===== config.mk =====
export PLATFORM = ihp-sg13g2
export DESIGN_NAME = ypc_ctrl
export DESIGN_NICKNAME = d
export VERILOG_FILES = /design/src/rtl/ypc_ctrl.sv
export SDC_FILE = /design/constraint.sdc
export NUM_CORES = 1
export LEC_CHECK = 0
export ABC_AREA = 1
export BUFFER_PORTS_ARGS = -buffer_cell sg13g2_buf_2
export CORE_UTILIZATION = 55
export CTS_CLUSTER_SIZE = 6
export DETAILED_ROUTE_END_ITERATION = 8
export GPL_ROUTABILITY_DRIVEN = 0
export PLACE_DENSITY = 0.85
export SYNTH_ARGS = -nofsm -noshare
export SYNTH_HDL_FRONTEND = slang
export SYNTH_SLANG_ARGS = --single-unit

===== constraint.sdc =====
create_clock -name clk -period 6.2 [get_ports clk]
set_input_delay 0.31 -clock clk [delete_from_list [all_inputs] [get_ports clk]]
set_output_delay 0.31 -clock clk [all_outputs]
set_load 0.02 [all_outputs]

===== src/rtl/ypc_ctrl.sv =====
// ypc_ctrl -- multi-cycle instruction sequencer for a small core.
//
// Walks IDLE -> FETCH -> WAIT -> EXEC -> WB -> FETCH ... until an ebreak
// (HALT) or a fetch stall timeout (ERR). Both terminal states hold until
// reset.
//
// Ports
//   clk, reset          clock; asynchronous active-low reset
//   start               leave IDLE and begin execution
//   ifu_req_*           fetch request channel (valid/ready, addr = pc)
//   ifu_rsp_*           fetch response channel (ready only in WAIT)
//   inst                latched instruction, feeds the external decoder
//   dec_*               combinational decode of inst
//   alu_result          rs1_data + imm from the datapath
//   rf_wen, rf_wdata    register-file write strobe (WB only) and data
//   pc, ret, instret    program counter, last ALU result, retired count
//   halt, err, state    sticky status and the current FSM state
module ypc_ctrl #(
    parameter logic [31:0] RESET_PC      = 32'h0000_0000,
    parameter int unsigned FETCH_TIMEOUT = 255
) (
    input  logic        clk,
    input  logic        reset,
    input  logic        start,
    output logic        ifu_req_valid,
    input  logic        ifu_req_ready,
    output logic [31:0] ifu_req_addr,
    input  logic        ifu_rsp_valid,
    output logic        ifu_rsp_ready,
    input  logic [31:0] ifu_rsp_inst,
    output logic [31:0] inst,
    input  logic        dec_isbreak,
    input  logic        dec_aluop,
    input  logic        dec_regWriteEn,
    input  logic [31:0] alu_result,
    output logic        rf_wen,
    output logic [31:0] rf_wdata,
    output logic [31:0] pc,
    output logic [31:0] ret,
    output logic [31:0] instret,
    output logic        halt,
    output logic        err,
    output logic [2:0]  state
);

    typedef enum logic [2:0] {
        ST_IDLE  = 3'd0,
        ST_FETCH = 3'd1,
        ST_WAIT  = 3'd2,
        ST_EXEC  = 3'd3,
        ST_WB    = 3'd4,
        ST_HALT  = 3'd5,
        ST_ERR   = 3'd6
    } state_t;

    state_t      state_reg, state_next;
    logic [31:0] pc_reg, pc_next;
    logic [31:0] inst_reg, inst_next;
    logic [31:0] ret_reg, ret_next;
    logic [31:0] wdata_reg, wdata_next;
    logic [31:0] instret_reg, instret_next;
    logic [31:0] wait_cnt_reg, wait_cnt_next;
    logic        halt_reg, halt_next;
    logic        err_reg, err_next;
    logic        timeout;

    // The current stalled cycle is the one that reaches the limit.
    assign timeout = (wait_cnt_reg + 32'd1) >= FETCH_TIMEOUT;

    always_ff @(posedge clk or negedge reset) begin
        if (!reset) begin
            state_reg    <= ST_IDLE;
            pc_reg       <= RESET_PC;
            inst_reg     <= '0;
            ret_reg      <= '0;
            wdata_reg    <= '0;
            instret_reg  <= '0;
            wait_cnt_reg <= '0;
            halt_reg     <= 1'b0;
            err_reg      <= 1'b0;
        end else begin
            state_reg    <= state_next;
            pc_reg       <= pc_next;
            inst_reg     <= inst_next;
            ret_reg      <= ret_next;
            wdata_reg    <= wdata_next;
            instret_reg  <= instret_next;
            wait_cnt_reg <= wait_cnt_next;
            halt_reg     <= halt_next;
            err_reg      <= err_next;
        end
    end

    always_comb begin
        state_next    = state_reg;
        pc_next       = pc_reg;
        inst_next     = inst_reg;
        ret_next      = ret_reg;
        wdata_next    = wdata_reg;
        instret_next  = instret_reg;
        wait_cnt_next = wait_cnt_reg;
        halt_next     = halt_reg;
        err_next      = err_reg;
        case (state_reg)
            ST_IDLE: begin
                if (start) begin
                    state_next    = ST_FETCH;
                    wait_cnt_next = '0;
                end
            end
            ST_FETCH: begin
                if (ifu_req_ready) begin
                    state_next    = ST_WAIT;
                    wait_cnt_next = '0;
                end else if (timeout) begin
                    state_next = ST_ERR;
                    err_next   = 1'b1;
                    halt_next  = 1'b1;
                end else begin
                    wait_cnt_next = wait_cnt_reg + 32'd1;
                end
            end
            ST_WAIT: begin
                if (ifu_rsp_valid) begin
                    inst_next  = ifu_rsp_inst;
                    state_next = ST_EXEC;
                end else if (timeout) begin
                    state_next = ST_ERR;
                    err_next   = 1'b1;
                    halt_next  = 1'b1;
                end else begin
                    wait_cnt_next = wait_cnt_reg + 32'd1;
                end
            end
            ST_EXEC: begin
                if (dec_isbreak) begin
                    // ebreak retires nothing: pc and instret stay put.
                    state_next = ST_HALT;
                    halt_next  = 1'b1;
                end else begin
                    if (dec_aluop) begin
                        ret_next   = alu_result;
                        wdata_next = alu_result;
                    end
                    state_next = ST_WB;
                end
            end
            ST_WB: begin
                pc_next       = pc_reg + 32'd4;
                instret_next  = instret_reg + 32'd1;
                state_next    = ST_FETCH;
                wait_cnt_next = '0;
            end
            ST_HALT: begin
                halt_next = 1'b1;
            end
            ST_ERR: begin
                halt_next = 1'b1;
                err_next  = 1'b1;
            end
            default: begin
                state_next = ST_IDLE;
            end
        endcase
    end

    // Channel handshakes and the write strobe decode straight from state so
    // they drop the instant reset is asserted.
    assign ifu_req_valid = (state_reg == ST_FETCH);
    assign ifu_req_addr  = pc_reg;
    assign ifu_rsp_ready = (state_reg == ST_WAIT);
    assign rf_wen        = (state_reg == ST_WB) && dec_regWriteEn && dec_aluop;
    assign rf_wdata      = wdata_reg;
    assign inst          = inst_reg;
    assign pc            = pc_reg;
    assign ret           = ret_reg;
    assign instret       = instret_reg;
    assign halt          = halt_reg;
    assign err           = err_reg;
    assign state         = state_reg;

endmodule


==> flow_summary.html, run 1 <==
<table>
<tr><th>Metric</th><th>Value</th></tr>
<tr><th colspan="2">Setup path</th></tr>
<tr><td>Count of buffer and inverter cells on the critical path</td><td>0</td></tr>
<tr><td>Data arrival at the endpoint of the critical path</td><td>2930 ps</td></tr>
<tr><td>Count of cells along the worst register-to-register path</td><td>12</td></tr>
<tr><td>Cell seen most often among critical-path stages</td><td>nor3_2</td></tr>
<tr><td>Maximum fanout along the worst path</td><td>8</td></tr>
<tr><td>Cell at the slowest stage of the critical path</td><td>nor3_1</td></tr>
<tr><td>Data required time of the critical path</td><td>6440 ps</td></tr>
<tr><td>Kind of critical path</td><td>flip-flop to flip-flop</td></tr>
<tr><td>Largest stage delay on the critical path</td><td>270 ps</td></tr>
<tr><td>Endpoint class of the critical path</td><td>flip-flop</td></tr>
<tr><td>Critical path, cell by cell</td><td>nor2_2, nand2_2, nor3_2, nand2b_1, nor3_2, nand3_1, nor3_2, nand4_1, nor3_1, nand3_1, nor3_1, xor2_1</td></tr>
<tr><td>Top delay family on crit path</td><td>simple AND/OR/NAND/NOR gates</td></tr>
<tr><td>Worst path depth</td><td>12</td></tr>
<tr><td>Category of the worst setup path launch point</td><td>flip-flop</td></tr>
<tr><th colspan="2">Min path</th></tr>
<tr><td>Path category of the worst min-delay check</td><td>input port to flip-flop</td></tr>
<tr><td>Count of cells along the worst hold path</td><td>2</td></tr>
<tr><th colspan="2">Synth</th></tr>
<tr><td>Netlist area before placement</td><td>0.01275 mm²</td></tr>
<tr><td>Dominant cell by count in the synthesized netlist</td><td>dfrbpq_1</td></tr>
<tr><td>Cell types occupying the most area after synthesis</td><td>dfrbpq_1, mux2_1, buf_1</td></tr>
<tr><td>List of most frequent post-synthesis cells</td><td>dfrbpq_1, buf_1, inv_1, mux2_1, nor2_1</td></tr>
<tr><td>Main synth FF type</td><td>dfrbpq_1</td></tr>
<tr><td>Yosys Warn Count</td><td>1</td></tr>
<tr><td>Library cell with the largest summed area after synthesis</td><td>dfrbpq_1</td></tr>
<tr><td>Average cell area after synthesis</td><td>19.86 µm²</td></tr>
<tr><td>Yosys cell types</td><td>27</td></tr>
<tr><td>Synthesized instance count</td><td>642</td></tr>
<tr><td>Count of state elements after synthesis</td><td>163</td></tr>
<tr><td>Sequential element share of the synthesized area</td><td>62.64%</td></tr>
<tr><td>Area share of the leading cell type in the synthesized netlist</td><td>62.64%</td></tr>
<tr><th colspan="2">Power</th></tr>
<tr><td>Power per standard cell area</td><td>231.9 mW/mm²</td></tr>
<tr><td>Cell leakage power</td><td>515.3 nW</td></tr>
<tr><td>Power after layout</td><td>0.003791 W</td></tr>
<tr><td>Maximum vdd ir drop</td><td>2.652 mV</td></tr>
<tr><th colspan="2">Drt</th></tr>
<tr><td>Number of nets with antenna violations after routing</td><td>0</td></tr>
<tr><td>Via count</td><td>5190</td></tr>
<tr><td>Number of remaining DRC errors</td><td>0</td></tr>
<tr><td>Average via count per standard cell</td><td>5.617</td></tr>
<tr><td>Number of iterations in the first detailed-routing pass</td><td>4</td></tr>
<tr><td>Total Routed Length</td><td>26090 µm</td></tr>
<tr><td>Violation count after the first detailed-route iteration</td><td>282</td></tr>
<tr><td>Detail-routed net length per standard cell</td><td>28.23 µm</td></tr>
<tr><th colspan="2">STA</th></tr>
<tr><td>RSZ-0062 raised after global routing</td><td>no</td></tr>
<tr><td>Timing-limited maximum frequency</td><td>371.6 MHz</td></tr>
<tr><td>Number of endpoints with negative hold slack in the final report</td><td>0</td></tr>
<tr><td>Max Clock Skew</td><td>7.329 ps</td></tr>
<tr><td>Shortest period the worst path allows</td><td>2691 ps</td></tr>
<tr><td>Final worst hold slack</td><td>133.4 ps</td></tr>
<tr><td>Worst-Margin Slew</td><td>271.3 ps</td></tr>
<tr><td>Count of pins over their slew limit</td><td>0</td></tr>
<tr><td>Worst slew margin relative to its limit</td><td>89.18%</td></tr>
<tr><td>Final clock period utilization by the worst path</td><td>43.41%</td></tr>
<tr><td>Final setup fails</td><td>0</td></tr>
<tr><td>Setup Total Neg Slack</td><td>0 ps</td></tr>
<tr><td>Max-fanout violation count</td><td>1</td></tr>
<tr><th colspan="2">Floorplan</th></tr>
<tr><td># rows</td><td>39</td></tr>
<tr><td>Tap Count</td><td>0</td></tr>
<tr><td>Die width</td><td>187.2 µm</td></tr>
<tr><td>Total I/O pin count</td><td>272</td></tr>
<tr><td>Core ar.</td><td>0.02236 mm²</td></tr>
<tr><td>Area enclosed by the die boundary</td><td>0.03506 mm²</td></tr>
<tr><td>Starting utilization of the core area</td><td>57.01%</td></tr>
<tr><td>Die Ht</td><td>187.2 µm</td></tr>
<tr><th colspan="2">Global route</th></tr>
<tr><td>Vias in the first global route</td><td>5416</td></tr>
<tr><td>Metal3 Usage GRT</td><td>14.45%</td></tr>
<tr><td>Top Usage Layer GRT</td><td>Metal2</td></tr>
<tr><td>Tot GR Track Use</td><td>9.870%</td></tr>
<tr><td>Metal4 Use GR</td><td>0%</td></tr>
<tr><td>Largest net degree at the start of global routing</td><td>17</td></tr>
<tr><td>Global-route Metal2 utilization</td><td>26.40%</td></tr>
<tr><td>Global-route wire length before repair</td><td>39840 µm</td></tr>
<tr><td>Remaining global-route overflow</td><td>0</td></tr>
<tr><td>Antenna violations before repair</td><td>0</td></tr>
<tr><th colspan="2">CTS</th></tr>
<tr><td>Skew-Pair Late Insertion Delay</td><td>370 ps</td></tr>
<tr><td>Hold-fix buffers, CTS</td><td>0</td></tr>
<tr><td>CTS tree</td><td>built</td></tr>
<tr><td>Largest buffer count on any clock path</td><td>3</td></tr>
<tr><td>Clock net sink count</td><td>163</td></tr>
<tr><td>Number of gates given a new drive strength after cts</td><td>0</td></tr>
<tr><td>H-tree depth</td><td>5</td></tr>
<tr><td>Master cell of the clock root buffer</td><td>buf_8</td></tr>
<tr><td>Number of buffers added for setup after CTS</td><td>0</td></tr>
<tr><td>Clock transition at the registers of the reported paths</td><td>30 ps</td></tr>
<tr><td>Clock buffers created by TritonCTS</td><td>49</td></tr>
<tr><th colspan="2">Cells and area</th></tr>
<tr><td>Final std cells w/o fill</td><td>924</td></tr>
<tr><td>Fraction of layout instances using a drive strength above 1</td><td>35.17%</td></tr>
<tr><td>Final #Nets</td><td>995</td></tr>
<tr><td>ANT cells</td><td>0</td></tr>
<tr><td>Area growth from synthesis to layout</td><td>28.22%</td></tr>
<tr><th colspan="2">Status</th></tr>
<tr><td>Violated checks</td><td>max-fanout violations</td></tr>
<tr><td>Status</td><td>finished with violations</td></tr>
<tr><th colspan="2">Place</th></tr>
<tr><td>Count of input and output buffers</td><td>267</td></tr>
<tr><td>DP Wirelength</td><td>20680 µm</td></tr>
<tr><td>Post-placement cell count</td><td>872</td></tr>
<tr><th colspan="2">Flow run</th></tr>
<tr><td>Number of maximum-capacitance constraint violations</td><td>0</td></tr>
</table>
==> worst register-to-register path, stage delays in order, from the launching register on <==
cell and delay (ps):
dfrbpq_1 240, nor2_2 150, nand2_2 160, nor3_2 210, nand2b_1 200, nor3_2 170, nand3_1 190, nor3_2 160
nand4_1 210, nor3_1 270, nand3_1 270, nor3_1 210, xor2_1 140
==> final cells by class <==
class | count | area [µm²]
sequential | 163 | 7985
fill | 919 | 6015
multi-input combinational | 335 | 3758
timing repair buffer | 306 | 2705
clock buffer | 49 | 1504
inverter | 64 | 348.4
tie | 4 | 29.03
clock inverter | 3 | 16.33
==> layout by cell type (no fill, tap or decap), types with 2 or more instances in the layout <==
| cell | synthesis | final |
|---|---|---|
| dfrbpq_1 | 163 | 163 |
| mux2_1 | 64 | 64 |
| nor4_1 | 7 | 7 |
| nor3_1 | 16 | 16 |
| xor2_1 | 14 | 14 |
| buf_2 | 0 | 267 |
| nand3_1 | 13 | 13 |
| a221oi_1 | 2 | 2 |
| nand2_1 | 35 | 35 |
| nor3_2 | 7 | 7 |
| buf_1 | 77 | 39 |
| inv_1 | 64 | 67 |
| nor2_1 | 63 | 63 |
| tielo | 1 | 4 |
| nor2b_1 | 23 | 23 |
| xnor2_1 | 20 | 20 |
| nand4_1 | 19 | 19 |
| and2_1 | 2 | 2 |
| nand2b_1 | 3 | 3 |
| buf_16 | 2 | 16 |
| buf_8 | 0 | 33 |
| a21oi_1 | 26 | 26 |
| o21ai_1 | 14 | 14 |
| and3_1 | 2 | 2 |
==> power by group <==
part	switching [W]	internal, W
clock	0.000335	0.000766
combinational	0.000475	0.000349
sequential	0.000108	0.00176
==> routing by layer <==
layer	vias up	routed length [µm]	part of all wire (%)
Metal5	-	0	0
Metal4	0	444	1.7
Metal3	56	10810	41
Metal2	2390	14830	57
Metal1	2744	-	-
==> through the flow <==
step	worst slack [ps]	cell area, µm²	util, %
4_1_cts	3497	16350	73.10
2_1_floorplan	3890	12770	-
3_3_place_gp	3668	14830	66.30
6_report	3509	16350	73.10
3_5_place_dp	3516	14830	66.30
5_1_grt	3211	16350	73.10
==> path summary, 6_finish.rpt <==
check / startpoint / endpoint / slack [ps]
setup / recovery: state[1] / instret[30] / 3510
hold / removal: alu_result[14] / rf_wdata[14] / 130
setup reg to reg: state[1] / instret[30] / 3510
hold reg to reg: instret[31] / instret[31] / 280
max in group asynchronous: reset / instret[27] / 5170
min in group asynchronous: reset / inst[4] / 180
==> logic make-up (layout without fill, tap and decap cells) <==
| group | Yosys count | after routing | synth area share [%] |
|---|---|---|---|
| buf+inv | 143 | 422 | 7.828 |
| mux | 64 | 64 | 9.109 |
| other cells | 1 | 4 | 0.05693 |
| xor+xnor | 34 | 34 | 3.871 |
| compound gates | 43 | 43 | 3.159 |
| flops | 163 | 163 | 62.64 |
| simple gates | 194 | 194 | 13.34 |
(Power assumes the default switching activity.)
==> run 2, diff against run 1 <==
--- a/config.mk
+++ b/config.mk
@@ -7,11 +7,11 @@
 export LEC_CHECK = 0
 export ABC_AREA = 1
 export BUFFER_PORTS_ARGS = -buffer_cell sg13g2_buf_2
-export CORE_UTILIZATION = 55
+export CORE_UTILIZATION = 51
 export CTS_CLUSTER_SIZE = 6
 export DETAILED_ROUTE_END_ITERATION = 8
 export GPL_ROUTABILITY_DRIVEN = 0
-export PLACE_DENSITY = 0.85
+export PLACE_DENSITY = 0.79
 export SYNTH_ARGS = -nofsm -noshare
 export SYNTH_HDL_FRONTEND = slang
 export SYNTH_SLANG_ARGS = --single-unit
==> constraint.sdc (replaced) <==
create_clock -name clk -period 2.7 [get_ports clk]
set_input_delay 0.135 -clock clk [delete_from_list [all_inputs] [get_ports clk]]
set_output_delay 0.135 -clock clk [all_outputs]
set_load 0.02 [all_outputs]
==> run 2 against run 1 <==
  * The run still ends with max-fanout violations unresolved
  * Utilization shrank 1.5 points
  * Global-route usage increased by 0.33 points
  * Clock-buffer cell count unchanged
  * Power increased by 130%
  * Final area rose by 6.9%
  * Via count grew 8.1%
  * Wire length increased by 12%
==> flow_summary.html, run 2 (synthesis results as in run 1) <==
<table>
<tr><th>Metric</th><th>Value</th></tr>
<tr><th colspan="2">STA</th></tr>
<tr><td>Setup Total Neg Slack</td><td>0 ps (unchanged)</td></tr>
<tr><td>Final worst hold slack</td><td>32.23 ps (-101.1 ps)</td></tr>
<tr><td>Worst slew margin relative to its limit</td><td>81.91% (-7.3 points)</td></tr>
<tr><td>Max-fanout violation count</td><td>1 (unchanged)</td></tr>
<tr><td>Count of pins over their slew limit</td><td>0 (unchanged)</td></tr>
<tr><td>Number of endpoints with negative hold slack in the final report</td><td>0 (unchanged)</td></tr>
<tr><td>Worst-Margin Slew</td><td>453.5 ps (+182.2 ps)</td></tr>
<tr><td>Final setup fails</td><td>0 (unchanged)</td></tr>
<tr><td>Max Clock Skew</td><td>6.518 ps (-0.8106 ps)</td></tr>
<tr><td>RSZ-0062 raised after global routing</td><td>no</td></tr>
<tr><td>Shortest period the worst path allows</td><td>2456 ps (-235.3 ps)</td></tr>
<tr><td>Final clock period utilization by the worst path</td><td>90.97% (+48 points)</td></tr>
<tr><td>Timing-limited maximum frequency</td><td>407.2 MHz (+9.6%)</td></tr>
<tr><th colspan="2">Floorplan</th></tr>
<tr><td>Total I/O pin count</td><td>272 (unchanged)</td></tr>
<tr><td>Die Ht</td><td>193.1 µm (+3.1%)</td></tr>
<tr><td>Die width</td><td>193.1 µm (+3.1%)</td></tr>
<tr><td>Tap Count</td><td>0 (unchanged)</td></tr>
<tr><td># rows</td><td>41 (+5.1%)</td></tr>
<tr><td>Starting utilization of the core area</td><td>52.25% (-4.8 points)</td></tr>
<tr><td>Area enclosed by the die boundary</td><td>0.03729 mm² (+6.4%)</td></tr>
<tr><td>Core ar.</td><td>0.02440 mm² (+9.1%)</td></tr>
<tr><th colspan="2">Drt</th></tr>
<tr><td>Via count</td><td>5611 (+8.1%)</td></tr>
<tr><td>Violation count after the first detailed-route iteration</td><td>371 (+32%)</td></tr>
<tr><td>Average via count per standard cell</td><td>5.634 (+0.30%)</td></tr>
<tr><td>Detail-routed net length per standard cell</td><td>29.30 µm (+3.8%)</td></tr>
<tr><td>Number of nets with antenna violations after routing</td><td>0 (unchanged)</td></tr>
<tr><td>Total Routed Length</td><td>29180 µm (+12%)</td></tr>
<tr><td>Number of remaining DRC errors</td><td>0 (unchanged)</td></tr>
<tr><td>Number of iterations in the first detailed-routing pass</td><td>4 (unchanged)</td></tr>
<tr><th colspan="2">CTS</th></tr>
<tr><td>Skew-Pair Late Insertion Delay</td><td>370 ps (about the same)</td></tr>
<tr><td>Clock transition at the registers of the reported paths</td><td>30 ps (about the same)</td></tr>
<tr><td>Clock buffers created by TritonCTS</td><td>49 (unchanged)</td></tr>
<tr><td>Largest buffer count on any clock path</td><td>3 (unchanged)</td></tr>
<tr><td>Master cell of the clock root buffer</td><td>buf_8</td></tr>
<tr><td>H-tree depth</td><td>5 (unchanged)</td></tr>
<tr><td>CTS tree</td><td>built</td></tr>
<tr><td>Clock net sink count</td><td>163 (unchanged)</td></tr>
<tr><th colspan="2">Setup path</th></tr>
<tr><td>Category of the worst setup path launch point</td><td>flip-flop</td></tr>
<tr><td>Maximum fanout along the worst path</td><td>8 (unchanged)</td></tr>
<tr><td>Data arrival at the endpoint of the critical path</td><td>2700 ps (-230 ps)</td></tr>
<tr><td>Count of cells along the worst register-to-register path</td><td>12 (unchanged)</td></tr>
<tr><td>Endpoint class of the critical path</td><td>flip-flop</td></tr>
<tr><td>Worst reg-to-reg setup slack</td><td>240 ps (-3260 ps)</td></tr>
<tr><td>Data required time of the critical path</td><td>2950 ps (-3490 ps)</td></tr>
<tr><td>Kind of critical path</td><td>flip-flop to flip-flop</td></tr>
<tr><th colspan="2">Power</th></tr>
<tr><td>Power per standard cell area</td><td>506.4 mW/mm² (+120%)</td></tr>
<tr><td>Maximum vdd ir drop</td><td>12.32 mV (+360%)</td></tr>
<tr><td>Cell leakage power</td><td>600.3 nW (+16%)</td></tr>
<tr><th colspan="2">Cells and area</th></tr>
<tr><td>Leading cell type in the layout, fill and taps excluded</td><td>buf_2</td></tr>
<tr><td>Area growth from synthesis to layout</td><td>37.12%</td></tr>
<tr><td>Final instance area</td><td>0.01748 mm² (+6.9%)</td></tr>
<tr><td>Final #Nets</td><td>1067 (+7.2%)</td></tr>
<tr><td>Storage cell area</td><td>0.007985 mm² (unchanged)</td></tr>
<tr><td>Fraction of layout instances using a drive strength above 1</td><td>33.13% (-2.0 points)</td></tr>
<tr><td>Commonest cells after routing, fill and taps aside</td><td>buf_2, dfrbpq_1, inv_1</td></tr>
<tr><td>Count of fill cells added during filler insertion</td><td>989 (+7.6%)</td></tr>
<tr><td>ANT cells</td><td>0 (unchanged)</td></tr>
<tr><td>Combined area of the multi-input logic cells</td><td>0.003769 mm² (+0.29%)</td></tr>
<tr><th colspan="2">Global route</th></tr>
<tr><td>Vias in the first global route</td><td>5740 (+6.0%)</td></tr>
<tr><td>Global-route wire length before repair</td><td>42970 µm (+7.8%)</td></tr>
<tr><td>Tot GR Track Use</td><td>10.20% (+0.33 points)</td></tr>
<tr><td>Remaining global-route overflow</td><td>0 (unchanged)</td></tr>
<tr><td>Largest net degree at the start of global routing</td><td>17 (unchanged)</td></tr>
<tr><td>Antenna violations before repair</td><td>0 (unchanged)</td></tr>
<tr><th colspan="2">Place</th></tr>
<tr><td>Total cell area at the placement stage</td><td>0.01484 mm² (+0.11%)</td></tr>
<tr><td>Count of input and output buffers</td><td>267 (unchanged)</td></tr>
<tr><td>DP Wirelength</td><td>20820 µm (+0.64%)</td></tr>
<tr><th colspan="2">Min path</th></tr>
<tr><td>Count of cells along the worst hold path</td><td>3 (+1)</td></tr>
<tr><td>Path category of the worst min-delay check</td><td>input port to flip-flop</td></tr>
<tr><th colspan="2">Flow run</th></tr>
<tr><td>Number of maximum-capacitance constraint violations</td><td>0 (unchanged)</td></tr>
<tr><th colspan="2">Status</th></tr>
<tr><td>Status</td><td>finished with violations</td></tr>
<tr><td>Violated checks</td><td>max-fanout violations</td></tr>
</table>
==> run 2: final cells by class <==
class | instances | share of cell area [%]
Timing Repair Buffer | 378 | 21.90
Clock inverter | 3 | 0.09342
Multi-Input combinational cell | 335 | 21.56
Sequential cell | 163 | 45.68
Tie cell | 4 | 0.1661
Inverter | 64 | 1.993
Clock buffer | 49 | 8.605
==> run 2: what timing repair did <==
action,4_1_cts,5_1_grt
setup endpoints to repair,0,7
setup buffers,0,5
hold buffers,64,1
gates resized for setup,0,2
hold endpoints to repair,64,3
==> run 2: power breakdown <==
group / switching (W) / internal (W) / total, W
Clock: 0.000780 / 0.00176 / 0.00254
Combinational: 0.00114 / 0.000856 / 0.00200
Sequential: 0.000275 / 0.00404 / 0.00431
==> run 2: per-stage QoR <==
step	util (%)	total power (W)	setup WS (ps)	cells
after global placement	60.83	0.006191	258.0	874
after global routing	71.64	0.009161	9.672	996
after floorplan	-	0.005465	389.8	645
after detailed placement	60.83	0.006228	139.9	874
final	71.64	0.008852	243.9	996
after CTS	71.34	0.008834	148.5	990
==> run 2: worst max-delay path, stage by stage (launching register included) <==
cell      delay [ps]
dfrbpq_1         250
nor2_2           190
nand2_2           90
nor3_2           180
nand2b_1         190
nor3_2           160
nand3_1          190
nor3_2           170
nand4_1          240
nor3_2           180
nand3_1          200
nor3_1           170
xor2_1           130
==> run 2: per-layer routing <==
| layer | up-vias | track usage (%) | routed length [µm] |
|---|---|---|---|
| Metal1 | 2884 | - | - |
| Metal2 | 2641 | 27.88 | 17400 |
| Metal3 | 84 | 14.11 | 11240 |
| Metal4 | 2 | 0.2868 | 527 |
| Metal5 | - | 0 | 8 |
==> run 2: worst paths after layout <==
kind / start / endpoint
worst max-delay path: state[1] / instret[30]
worst max register to register: state[1] / instret[30]
worst min-delay path: ifu_req_ready / state[1]
min in group asynchronous: reset / wait_cnt_reg[2]
max in group asynchronous: reset / inst[6]
worst min register to register: instret[31] / instret[31]
==> run 3, diff against run 2 <==
--- a/config.mk
+++ b/config.mk
@@ -6,12 +6,12 @@
 export NUM_CORES = 1
 export LEC_CHECK = 0
 export ABC_AREA = 1
+export ABC_CLOCK_PERIOD_IN_PS = 2700
 export BUFFER_PORTS_ARGS = -buffer_cell sg13g2_buf_2
-export CORE_UTILIZATION = 51
+export CORE_UTILIZATION = 35
 export CTS_CLUSTER_SIZE = 6
 export DETAILED_ROUTE_END_ITERATION = 8
-export GPL_ROUTABILITY_DRIVEN = 0
-export PLACE_DENSITY = 0.79
+export PLACE_DENSITY = 0.57
 export SYNTH_ARGS = -nofsm -noshare
 export SYNTH_HDL_FRONTEND = slang
 export SYNTH_SLANG_ARGS = --single-unit
==> run 3 against run 2 <==
  * The flow still finishes with violations (max-fanout violations)
  * Clock-buffer cell count unchanged
  * Cell count unchanged
  * Via count decreased by 6.2%
  * Critical path depth increased by 1
  * Final area about the same
  * Sequential share of layout area about the same
  * Combinational power decreased by 3%
  * Utilization decreased by 23 points
  * Worst hold slack improved by 61 ps
  * Non-clock buffer count unchanged
  * Clock skew about the same
  * Critical path type unchanged
  * Highest routed layer is now Metal4
==> flow_summary.html, run 3 (synthesis results as in run 1) <==
<table>
<tr><th>Metric</th><th>Value</th></tr>
<tr><th colspan="2">Status</th></tr>
<tr><td>Status</td><td>finished with violations</td></tr>
<tr><td>Violated checks</td><td>max-fanout violations</td></tr>
<tr><th colspan="2">Place</th></tr>
<tr><td>Post-placement cell count</td><td>877 (+0.34%)</td></tr>
<tr><td>Count of input and output buffers</td><td>267 (unchanged)</td></tr>
<tr><td>DP Wirelength</td><td>20980 µm (+0.79%)</td></tr>
<tr><td>GPL Wtd Cong</td><td>0.5644</td></tr>
<tr><th colspan="2">CTS</th></tr>
<tr><td>Skew-Pair Late Insertion Delay</td><td>370 ps (about the same)</td></tr>
<tr><td>Master cell of the clock root buffer</td><td>buf_8</td></tr>
<tr><td>Clock net sink count</td><td>163 (unchanged)</td></tr>
<tr><td>CTS tree</td><td>built</td></tr>
<tr><td>Clock transition at the registers of the reported paths</td><td>30 ps (about the same)</td></tr>
<tr><td>H-tree depth</td><td>5 (unchanged)</td></tr>
<tr><td>Largest buffer count on any clock path</td><td>3 (unchanged)</td></tr>
<tr><td>Clock buffers created by TritonCTS</td><td>49 (unchanged)</td></tr>
<tr><th colspan="2">STA</th></tr>
<tr><td>Max Clock Skew</td><td>7.014 ps (+0.4955 ps)</td></tr>
<tr><td>Worst slew margin relative to its limit</td><td>89.30% (+7.4 points)</td></tr>
<tr><td>Final clock period utilization by the worst path</td><td>89.60% (-1.4 points)</td></tr>
<tr><td>Max-fanout violation count</td><td>1 (unchanged)</td></tr>
<tr><td>Final setup fails</td><td>0 (unchanged)</td></tr>
<tr><td>Final worst hold slack</td><td>93.04 ps (+60.81 ps)</td></tr>
<tr><td>Setup Total Neg Slack</td><td>0 ps (unchanged)</td></tr>
<tr><td>Count of pins over their slew limit</td><td>0 (unchanged)</td></tr>
<tr><td>Worst-Margin Slew</td><td>268.2 ps (-185.3 ps)</td></tr>
<tr><td>Number of endpoints with negative hold slack in the final report</td><td>0 (unchanged)</td></tr>
<tr><td>Shortest period the worst path allows</td><td>2419 ps (-36.80 ps)</td></tr>
<tr><td>Timing-limited maximum frequency</td><td>413.3 MHz (+1.5%)</td></tr>
<tr><th colspan="2">Drt</th></tr>
<tr><td>Wl on Metal2</td><td>15620 µm (-10%)</td></tr>
<tr><td>Number of iterations in the first detailed-routing pass</td><td>4 (unchanged)</td></tr>
<tr><td>Routed length on Metal4</td><td>88 µm (-83%)</td></tr>
<tr><td>Violation count after the first detailed-route iteration</td><td>156 (-58%)</td></tr>
<tr><td>Via count</td><td>5263 (-6.2%)</td></tr>
<tr><td>Detail-routed net length per standard cell</td><td>27.41 µm (-6.5%)</td></tr>
<tr><td>Number of remaining DRC errors</td><td>0 (unchanged)</td></tr>
<tr><td>Average via count per standard cell</td><td>5.284 (-6.2%)</td></tr>
<tr><td>Total Routed Length</td><td>27300 µm (-6.5%)</td></tr>
<tr><td>Metal3 wire len</td><td>11590 µm (+3.1%)</td></tr>
<tr><td>Number of nets with antenna violations after routing</td><td>0 (unchanged)</td></tr>
<tr><th colspan="2">Floorplan</th></tr>
<tr><td>Core ar.</td><td>0.03602 mm² (+48%)</td></tr>
<tr><td>Total I/O pin count</td><td>272 (unchanged)</td></tr>
<tr><td>Die width</td><td>225.8 µm (+17%)</td></tr>
<tr><td>Die Ht</td><td>225.8 µm (+17%)</td></tr>
<tr><td>Area enclosed by the die boundary</td><td>0.05101 mm² (+37%)</td></tr>
<tr><td># rows</td><td>50 (+22%)</td></tr>
<tr><td>Starting utilization of the core area</td><td>35.40% (-17 points)</td></tr>
<tr><td>Tap Count</td><td>0 (unchanged)</td></tr>
<tr><th colspan="2">Cells and area</th></tr>
<tr><td>Final std cells w/o fill</td><td>996 (unchanged)</td></tr>
<tr><td>Area growth from synthesis to layout</td><td>37.10% (about the same)</td></tr>
<tr><td>Commonest cells after routing, fill and taps aside</td><td>buf_2, dfrbpq_1, inv_1</td></tr>
<tr><td>ANT cells</td><td>0 (unchanged)</td></tr>
<tr><td>Post-layout utilization of the core</td><td>48.53% (-23 points)</td></tr>
<tr><td>Fraction of layout instances using a drive strength above 1</td><td>32.83% (-0.30 points)</td></tr>
<tr><td>Leading cell type in the layout, fill and taps excluded</td><td>buf_2</td></tr>
<tr><td>Final #Nets</td><td>1067 (unchanged)</td></tr>
<tr><th colspan="2">Power</th></tr>
<tr><td>Power after layout</td><td>0.008766 W (-0.97%)</td></tr>
<tr><td>Power per standard cell area</td><td>501.5 mW/mm² (-0.96%)</td></tr>
<tr><td>Maximum vdd ir drop</td><td>6.916 mV (-44%)</td></tr>
<tr><td>Cell leakage power</td><td>1295 nW (+120%)</td></tr>
<tr><th colspan="2">Global route</th></tr>
<tr><td>Global-route wire length before repair</td><td>41250 µm (-4.0%)</td></tr>
<tr><td>Remaining global-route overflow</td><td>0 (unchanged)</td></tr>
<tr><td>Antenna violations before repair</td><td>0 (unchanged)</td></tr>
<tr><td>Tot GR Track Use</td><td>6.979% (-3.2 points)</td></tr>
<tr><td>Vias in the first global route</td><td>5792 (+0.91%)</td></tr>
<tr><td>Largest net degree at the start of global routing</td><td>17 (unchanged)</td></tr>
<tr><th colspan="2">Setup path</th></tr>
<tr><td>Data arrival at the endpoint of the critical path</td><td>2660 ps (-40 ps)</td></tr>
<tr><td>Category of the worst setup path launch point</td><td>flip-flop</td></tr>
<tr><td>Kind of critical path</td><td>flip-flop to flip-flop</td></tr>
<tr><td>Startpoint of the worst-slack reg-to-reg timing path</td><td>instret[1]</td></tr>
<tr><td>Largest stage delay on the critical path</td><td>240 ps (about the same)</td></tr>
<tr><td>Cell seen most often among critical-path stages</td><td>nor3_2</td></tr>
<tr><td>Count of cells along the worst register-to-register path</td><td>13 (+1)</td></tr>
<tr><td>Cell at the slowest stage of the critical path</td><td>nand3_1</td></tr>
<tr><td>Endpoint class of the critical path</td><td>flip-flop</td></tr>
<tr><td>Critical path, cell by cell</td><td>nand3_1, nor2_1, nand2_1, nor3_2, nand2b_1, nor3_2, nand3_1, nor3_2, nand4_1, nor3_2, nand3_1, nor3_1, xor2_1</td></tr>
<tr><td>Data required time of the critical path</td><td>2940 ps (about the same)</td></tr>
<tr><td>Endpoint of the worst-slack reg-to-reg timing path</td><td>instret[30]</td></tr>
<tr><td>Maximum fanout along the worst path</td><td>5 (-3)</td></tr>
<tr><td>Worst reg-to-reg setup slack</td><td>280 ps (+40 ps)</td></tr>
<tr><th colspan="2">Min path</th></tr>
<tr><td>Count of cells along the worst hold path</td><td>4 (+1)</td></tr>
<tr><td>Path category of the worst min-delay check</td><td>input port to flip-flop</td></tr>
<tr><td>Startpoint of the worst hold path</td><td>ifu_rsp_valid</td></tr>
<tr><td>Hold Crit Endpoint</td><td>state[2]</td></tr>
<tr><th colspan="2">Flow run</th></tr>
<tr><td>Number of maximum-capacitance constraint violations</td><td>0 (unchanged)</td></tr>
</table>
[run 3: cell types whose count changed in the layout (fill, tap and decap cells not counted)]
cell	previous run	this run
buf_2	269	267
buf_4	1	0
dlygate4sd3_1	65	66
buf_1	43	45
[run 3: area by class of cell]
type | count | area [µm²]
Fill cell | 2038 | 18540
Timing Repair Buffer | 378 | 3827
Tie cell | 4 | 29.03
Inverter | 64 | 348.4
Clock buffer | 49 | 1504
Multi-Input combinational cell | 335 | 3769
Clock inverter | 3 | 16.33
Sequential cell | 163 | 7985
[run 3: how the worst max path moves through the flow]
| stage | cells after the start | from | slack (ps) | endpoint |
|---|---|---|---|---|
| 6_report | 13 | instret[1] | 280 | instret[30] |
| 2_1_floorplan | 14 | state[1] | 390 | instret[30] |
| 5_1_grt | 13 | instret[0] | -7 | instret[30] |
| 3_3_place_gp | 12 | state[1] | 280 | instret[30] |
| 3_5_place_dp | 13 | instret[1] | 200 | instret[30] |
| 4_1_cts | 13 | instret[1] | 180 | instret[30] |
[run 3: worst max-delay path, delay by kind of cell, from the launching register on]
kind	cells	cell delay, ps
DFF	1	210
xor gates and xnor gates	1	130
and+or+nand+nor	12	1950
[run 3: stage by stage]
step	setup slack [ps]	cell area [µm²]
6_report	280.7	17480
5_1_grt	-7.488	17480
4_1_cts	182.1	17460
3_5_place_dp	196.6	14860
3_3_place_gp	283.3	14860
2_1_floorplan	389.8	12770
[run 3: routing by layer]
layer	track usage (%)	up-vias	part of all wire (%)
Metal1	-	2879	-
Metal2	17.69	2360	57
Metal3	10.92	24	42
Metal4	0	0	0.32
Metal5	0	-	0
[run 3: power by group]
group / internal [W] / total (W) / switching (W)
clock: 0.00176 / 0.00253 / 0.000768
combinational: 0.000856 / 0.00195 / 0.00109
sequential: 0.00404 / 0.00429 / 0.000252
[run 3: what timing repair did]
action | 4_1_cts | 5_1_grt
hold buffers | 66 | 0
hold endpoints to repair | 66 | 0
endpoints found under the setup margin | 0 | 6
resized for setup | 0 | 2
setup buffers | 0 | 1
